**src/rtl/cpu_pkg.sv**
```systemverilog
// Shared definitions for the decode-stage register bank.
// Contents:
//   - default data/index widths;
//   - architectural register indices: zero, stack pointer, frame pointer;
//   - reset value loaded into the pointer registers;
//   - state encoding of the init sequencer.
package cpu_pkg;

  localparam int unsigned RF_DATA_W_DEF = 32;
  localparam int unsigned RF_ADDR_W_DEF = 5;
  localparam int unsigned RF_REG_ZERO   = 0;
  localparam int unsigned RF_SP_IDX     = 29;
  localparam int unsigned RF_FP_IDX     = 30;
  localparam int unsigned RF_PTR_INIT   = 65536;

  typedef enum logic {
    RF_INIT = 1'b0,
    RF_RUN  = 1'b1
  } rf_state_t;

endpackage : cpu_pkg

```
**src/rtl/rf_init_seq.sv**
```systemverilog
// Sequential init engine for the register bank.
// After reset it walks every entry, one per cycle, and emits the reset value
// for that entry. It then switches to RUN and raises ready_o.
// Ports:
//   clk          rising-edge clock
//   rst          synchronous active-high reset; restarts the walk at entry 0
//   ready_o      registered; 1 once every entry has been initialised
//   init_we_o    entry init_addr_o is loaded with init_data_o at the next edge
//   init_addr_o  entry currently being initialised
//   init_data_o  PTR_INIT for the stack/frame pointer entries, zero otherwise
module rf_init_seq
  import cpu_pkg::*;
#(
  parameter int unsigned DATA_W   = RF_DATA_W_DEF,
  parameter int unsigned ADDR_W   = RF_ADDR_W_DEF,
  parameter int unsigned SP_IDX   = RF_SP_IDX,
  parameter int unsigned FP_IDX   = RF_FP_IDX,
  parameter int unsigned PTR_INIT = RF_PTR_INIT
) (
  input  logic              clk,
  input  logic              rst,
  output logic              ready_o,
  output logic              init_we_o,
  output logic [ADDR_W-1:0] init_addr_o,
  output logic [DATA_W-1:0] init_data_o
);

  localparam logic [ADDR_W-1:0] SP_A     = ADDR_W'(SP_IDX);
  localparam logic [ADDR_W-1:0] FP_A     = ADDR_W'(FP_IDX);
  localparam logic [DATA_W-1:0] PTR_VAL  = DATA_W'(PTR_INIT);
  localparam logic [ADDR_W:0]   CNT_ONE  = {{ADDR_W{1'b0}}, 1'b1};
  localparam logic [ADDR_W:0]   CNT_ZERO = {(ADDR_W+1){1'b0}};

  rf_state_t       state_q, state_d;
  // One extra bit so the carry out of the last entry marks the end of the walk.
  logic [ADDR_W:0] cnt_q, cnt_d;
  logic            ready_q, ready_d;

  // Next-state logic: advance through the entries, then park in RUN.
  always_comb begin
    state_d = state_q;
    cnt_d   = cnt_q;
    ready_d = ready_q;
    case (state_q)
      RF_INIT: begin
        cnt_d = cnt_q + CNT_ONE;
        if (cnt_d[ADDR_W]) begin
          state_d = RF_RUN;
          ready_d = 1'b1;
        end else begin
          state_d = RF_INIT;
          ready_d = 1'b0;
        end
      end
      RF_RUN: begin
        cnt_d   = cnt_q;
        state_d = RF_RUN;
        ready_d = 1'b1;
      end
      default: begin
        state_d = RF_INIT;
        cnt_d   = CNT_ZERO;
        ready_d = 1'b0;
      end
    endcase
  end

  // State, counter and ready registers with synchronous reset.
  always_ff @(posedge clk) begin
    if (rst) begin
      state_q <= RF_INIT;
      cnt_q   <= CNT_ZERO;
      ready_q <= 1'b0;
    end else begin
      state_q <= state_d;
      cnt_q   <= cnt_d;
      ready_q <= ready_d;
    end
  end

  // Init write request and per-entry reset value.
  always_comb begin
    init_we_o   = (state_q == RF_INIT) && !rst;
    init_addr_o = cnt_q[ADDR_W-1:0];
    if ((init_addr_o == SP_A) || (init_addr_o == FP_A)) begin
      init_data_o = PTR_VAL;
    end else begin
      init_data_o = {DATA_W{1'b0}};
    end
  end

  assign ready_o = ready_q;

endmodule : rf_init_seq

```
**src/rtl/param_register_file.sv**
```systemverilog
// Parametrised decode-stage register bank.
// Features:
//   - two combinational read ports and one write port;
//   - optional write-to-read bypass;
//   - per-register pending scoreboard for the hazard unit;
//   - sequential init of every entry after reset (see rf_init_seq).
// Register 0 is hardwired to zero. Until Ready rises, writes and reserves are
// ignored and all read outputs are 0.
// Ports:
//   Clock, Reset                 rising-edge clock, synchronous active-high reset
//   ReadRg1/2                    read indices
//   ReadData1/2                  read data, combinational
//   ReadPending1/2               indexed register awaits an outstanding write
//   WriteRg, RegWrite, WriteData write port
//   ReserveRg, Reserve           mark a register pending for an issuing instruction
//   Ready                        init complete
module param_register_file
  import cpu_pkg::*;
#(
  parameter int unsigned DATA_W    = RF_DATA_W_DEF,
  parameter int unsigned ADDR_W    = RF_ADDR_W_DEF,
  parameter int unsigned SP_IDX    = RF_SP_IDX,
  parameter int unsigned FP_IDX    = RF_FP_IDX,
  parameter int unsigned PTR_INIT  = RF_PTR_INIT,
  parameter bit          BYPASS_EN = 1'b1
) (
  input  logic              Clock,
  input  logic              Reset,
  input  logic [ADDR_W-1:0] ReadRg1,
  input  logic [ADDR_W-1:0] ReadRg2,
  output logic [DATA_W-1:0] ReadData1,
  output logic [DATA_W-1:0] ReadData2,
  output logic              ReadPending1,
  output logic              ReadPending2,
  input  logic [ADDR_W-1:0] WriteRg,
  input  logic              RegWrite,
  input  logic [DATA_W-1:0] WriteData,
  input  logic [ADDR_W-1:0] ReserveRg,
  input  logic              Reserve,
  output logic              Ready
);

  localparam int unsigned       DEPTH  = 1 << ADDR_W;
  localparam logic [ADDR_W-1:0] ZERO_A = ADDR_W'(RF_REG_ZERO);

  logic              ready_s;
  logic              init_we_s;
  logic [ADDR_W-1:0] init_addr_s;
  logic [DATA_W-1:0] init_data_s;
  logic              wr_en_s;
  logic              rsv_en_s;
  logic              byp1_s;
  logic              byp2_s;

  logic [DATA_W-1:0] regs_q [DEPTH];
  logic [DATA_W-1:0] regs_d [DEPTH];
  logic [DEPTH-1:0]  pend_q, pend_d;

  rf_init_seq #(
    .DATA_W   (DATA_W),
    .ADDR_W   (ADDR_W),
    .SP_IDX   (SP_IDX),
    .FP_IDX   (FP_IDX),
    .PTR_INIT (PTR_INIT)
  ) u_init_seq (
    .clk         (Clock),
    .rst         (Reset),
    .ready_o     (ready_s),
    .init_we_o   (init_we_s),
    .init_addr_o (init_addr_s),
    .init_data_o (init_data_s)
  );

  // Architectural write/reserve qualifiers: only in RUN and never to entry 0.
  always_comb begin
    wr_en_s  = ready_s && !Reset && RegWrite && (WriteRg != ZERO_A);
    rsv_en_s = ready_s && !Reset && Reserve && (ReserveRg != ZERO_A);
  end

  // Storage next state: init engine owns the array until Ready.
  always_comb begin
    regs_d = regs_q;
    if (init_we_s) begin
      regs_d[init_addr_s] = init_data_s;
    end else if (wr_en_s) begin
      regs_d[WriteRg] = WriteData;
    end else begin
      regs_d = regs_q;
    end
  end

  // Storage array; no reset, the init engine loads it after reset.
  always_ff @(posedge Clock) begin
    regs_q <= regs_d;
  end

  // Scoreboard next state: a write clears, a reserve sets, and the reserve is
  // applied last so it wins when both hit the same entry.
  always_comb begin
    pend_d = pend_q;
    if (wr_en_s) begin
      pend_d[WriteRg] = 1'b0;
    end else begin
      pend_d = pend_q;
    end
    if (rsv_en_s) begin
      pend_d[ReserveRg] = 1'b1;
    end else begin
      pend_d[0] = 1'b0;
    end
    pend_d[0] = 1'b0;
  end

  // Scoreboard register; cleared by reset.
  always_ff @(posedge Clock) begin
    if (Reset) begin
      pend_q <= {DEPTH{1'b0}};
    end else begin
      pend_q <= pend_d;
    end
  end

  // Bypass hits: a qualified write this cycle to the index being read.
  always_comb begin
    byp1_s = BYPASS_EN && wr_en_s && (WriteRg == ReadRg1);
    byp2_s = BYPASS_EN && wr_en_s && (WriteRg == ReadRg2);
  end

  // Read port 1.
  always_comb begin
    ReadData1    = {DATA_W{1'b0}};
    ReadPending1 = 1'b0;
    if (ready_s && (ReadRg1 != ZERO_A)) begin
      ReadData1    = byp1_s ? WriteData : regs_q[ReadRg1];
      ReadPending1 = pend_q[ReadRg1] && !byp1_s;
    end else begin
      ReadData1    = {DATA_W{1'b0}};
      ReadPending1 = 1'b0;
    end
  end

  // Read port 2.
  always_comb begin
    ReadData2    = {DATA_W{1'b0}};
    ReadPending2 = 1'b0;
    if (ready_s && (ReadRg2 != ZERO_A)) begin
      ReadData2    = byp2_s ? WriteData : regs_q[ReadRg2];
      ReadPending2 = pend_q[ReadRg2] && !byp2_s;
    end else begin
      ReadData2    = {DATA_W{1'b0}};
      ReadPending2 = 1'b0;
    end
  end

  assign Ready = ready_s;

endmodule : param_register_file
```
**config.mk**
```make
export PLATFORM = asap7
export DESIGN_NAME = param_register_file
export DESIGN_NICKNAME = d
export VERILOG_FILES = /design/src/rtl/cpu_pkg.sv /design/src/rtl/rf_init_seq.sv /design/src/rtl/param_register_file.sv
export SDC_FILE = /design/constraint.sdc
export NUM_CORES = 2
export LEC_CHECK = 0
export BUFFER_PORTS_ARGS = -buffer_cell BUFx3_ASAP7_75t_R
export CORE_MARGIN = 1
export CORE_UTILIZATION = 50
export CORNER = WC
export CTS_CLUSTER_SIZE = 10
export DETAILED_ROUTE_END_ITERATION = 12
export PLACE_DENSITY = 0.65
export SLEW_MARGIN = 10
export SYNTH_ARGS = -nofsm -noshare
export SYNTH_HDL_FRONTEND = slang
export SYNTH_SLANG_ARGS = --single-unit
```
**constraint.sdc**
```tcl
# times in ps, capacitances in fF
create_clock -name Clock -period 1480 [get_ports Clock]
set_input_delay 296 -clock Clock [delete_from_list [all_inputs] [get_ports Clock]]
set_output_delay 296 -clock Clock [all_outputs]
set_load 10 [all_outputs]
```
==> impl_metrics.toml <==
[clock_tree]
cts-root-buf = "BUFx16f"
cts.clk_slew.worst_paths_ps = 17
ctsResizeCount = 0
clock-sinks = 1062
cts_made_buffers = 116
cts_buffer_depth = 3
cts-htree-levels = 3
clock_latency_ps = 146
cts_setup_buffers = 0
holdBufCountCts = 0
cts_tree = "built"

[logic_synthesis]
syn_area_per_cell_um2 = 0.1167
syn_area_um2 = 929.9
synth_area_leader_cell = "DFFHQNx1"
synth_seq_cells = 1062
synthArstFlopShare_pct = 0
seq_area_frac_synth_pct = 33.30
syn_nets = 8025
yosysMostFrequentCell = "DFFHQNx1"
syn-instance-count = 7969
synth_top_cell_area_share_pct = 33.30
ys.flop_type = "DFFHQNx1"
synth.area.top_cells = "DFFHQNx1 (33%), OA211x2 (11%), NAND2x1 (9.5%)"
ys_types = 43
synth_common_cells = "DFFHQNx1 (1062), NAND2x1 (1014), OA211x2 (914)"
yosys_warnings = 1

[route]
antenna_left = 0
wl_um = 36500
dr.pass1.iters = 6
via_count = 82850
via_per_inst = 10.41
wire_per_inst_um = 4.587
drt-initial-drc-count = 2675
drc = 0

[global_route]
grt_pass1_wl_um = 48210
grt_overflow = 0
grt_max_degree = 86
grtUsageTotal_pct = 20.32
grt_pass1_vias = 66500

[die]
core-area_um2 = 1850
rows = 159
die_h_um = 45.13
initial_core_util_pct = 50.27
die_w_um = 45.13
dieArea_um2 = 2036
pin_count = 123

[setup_path]
cp.required_ps = 1184
rr_worst_depth = 9
start_kind = "input pin"
endpoint = "ReadData1[7]"
r2r-start = "u_init_seq.state_q$_SDFF_PP0_"
critPathLaunch = "ReadRg1[1]"
r2r_end = "regs_q[89]$_DFFE_PP_"
critPathKind = "in2out"
cp_max_fo = 74
r2r_setup_slack_ps = 590
end_kind = "primary output"
cp.arrival_ps = 975

[timing]
fmax_mhz = 786.6
drv_slew = 0
tns_ps = 0
relSlewSlack_pct = 4.945
period_needed_ps = 1271
rsz0062_at_grt = "false"
tightest_slew_ps = 304.2
finalSetupViolations = 0
post-route-period-util_pct = 85.90
skew_ps = 16.80
hold-worst-slack_ps = 81.28
hold_viol_final = 0

[placement]
numPortBuffers = 122
dp_hpwl_um = 22810
finalWeightedCongestion = 0.6473

[layout]
nFillCells = 9699
area_growth_pct = 2.480
antenna_cells = 0
multi_input_area_um2 = 517.5
ff_latch_area_um2 = 309.7
drive_above_1_share_pct = 24.84
layout.nets = 7610

[pwr]
power_density_nw_per_um2 = 1892
p_comb_share_pct = 11.5
ir_worst_vdd_mv = 1.569
p_sw_share_pct = 23.08
p_seq_share_pct = 38.8
p_leak_uw = 12.40
p_sw_uw = 416.0
intPower_uw = 1374
power_frac_clock_pct = 49.7

[flow_run]
maxCapViolCount = 0

[status]
status = "finished clean"

[min_path]
hp-class = "reg2reg"
==> layout make-up <==
cell class	count	area share, %
clock buffers	117	5.260
flip-flops and latches	1062	32.50
well taps	398	1.218
clock inverters	6	0.1408
repair buffers	328	3.052
multi-input cells	5286	54.31
inverters	760	3.528
==> layer usage <==
metal  part of all wire [%]  global-route usage, %  up-vias  routed length (um)
M7                    0.036                0.02429        -                  13
M5                      6.4                  7.669       78                2319
M4                       21                  11.87     1465                7612
M1                        -                      -    26890                   -
M6                     0.22                0.09281        8                  81
M2                       29                  42.67    44390               10440
M3                       44                  38.17    10010               16030
==> placed cells by master (no fill, tap or decap), types with 135 or more instances in the layout <==
cell type  count
DFFHQNx1    1062
NAND2x1     1014
OA211x2      914
AO21x1       874
AND3x1       825
INVx1        750
OR3x1        516
OAI21x1      319
OA21x2       195
AND2x2       181
BUFx3        144
BUFx2        135
==> metrics by stage <==
step | worst slack [ps] | instance area [um^2] | total power [uW] | cells | util [%]
after floorplan | 472.2 | 929.9 | 879.1 | 7969 | -
after global placement | 233.8 | 901.3 | 916.1 | 7832 | 48.72
after detailed placement | 236.7 | 901.3 | 916.6 | 7832 | 48.72
after CTS | 231.3 | 952.7 | 1786 | 7955 | 51.50
after global routing | 213.6 | 953.0 | 1821 | 7957 | 51.51
final | 208.7 | 953.0 | 1803 | 7957 | 51.51
==> critical path: stages <==
cell	delay (ps)
BUFx8	42
BUFx5	79
BUFx5	90
OA211x2	126
OR3x1	47
AND3x1	32
OR5x1	75
AO32x1	55
BUFx3	48
==> state kept, by name, summed over array words and instances, names as in the netlist <==
signal,flops
u_init_seq.cnt_q,6
regs_q,1024
u_init_seq.state_q,1
pend_q,31
==> worst min-delay path by stage <==
| stage | from | to | slack (ps) | cells after the start |
|---|---|---|---|---|
| detailed placement | regs_q[1000]$_DFFE_PP_ | regs_q[1000]$_DFFE_PP_ | 80 | 1 |
| finish | regs_q[1015]$_DFFE_PP_ | regs_q[1015]$_DFFE_PP_ | 81 | 1 |
| global route | regs_q[1000]$_DFFE_PP_ | regs_q[1000]$_DFFE_PP_ | 83 | 1 |
| global placement | regs_q[712]$_DFFE_PP_ | regs_q[712]$_DFFE_PP_ | 80 | 1 |
| floorplan | regs_q[1023]$_DFFE_PP_ | regs_q[1023]$_DFFE_PP_ | 77 | 1 |
| CTS | regs_q[1007]$_DFFE_PP_ | regs_q[1007]$_DFFE_PP_ | 81 | 1 |
==> kinds of logic (layout without fill, tap and decap cells) <==
kind of cell    Yosys count  in the layout  synth area share, %
simple gates           2727           2727                25.92
buf+inv                1621           1211                11.09
compound gates         2546           2546                29.46
flops                  1062           1062                33.30
xor+xnor                 13             13               0.2289
==> power by group through the flow <==
stage                     Sequential [uW]  Combinational, uW  Clock, uW
after floorplan                       717                162          0
after global placement                718                198          0
after detailed placement              718                198          0
after CTS                             699                199        888
after global routing                  699                208        913
final                                 699                207        896
No activity file was read; power rests on OpenSTA's default activity.
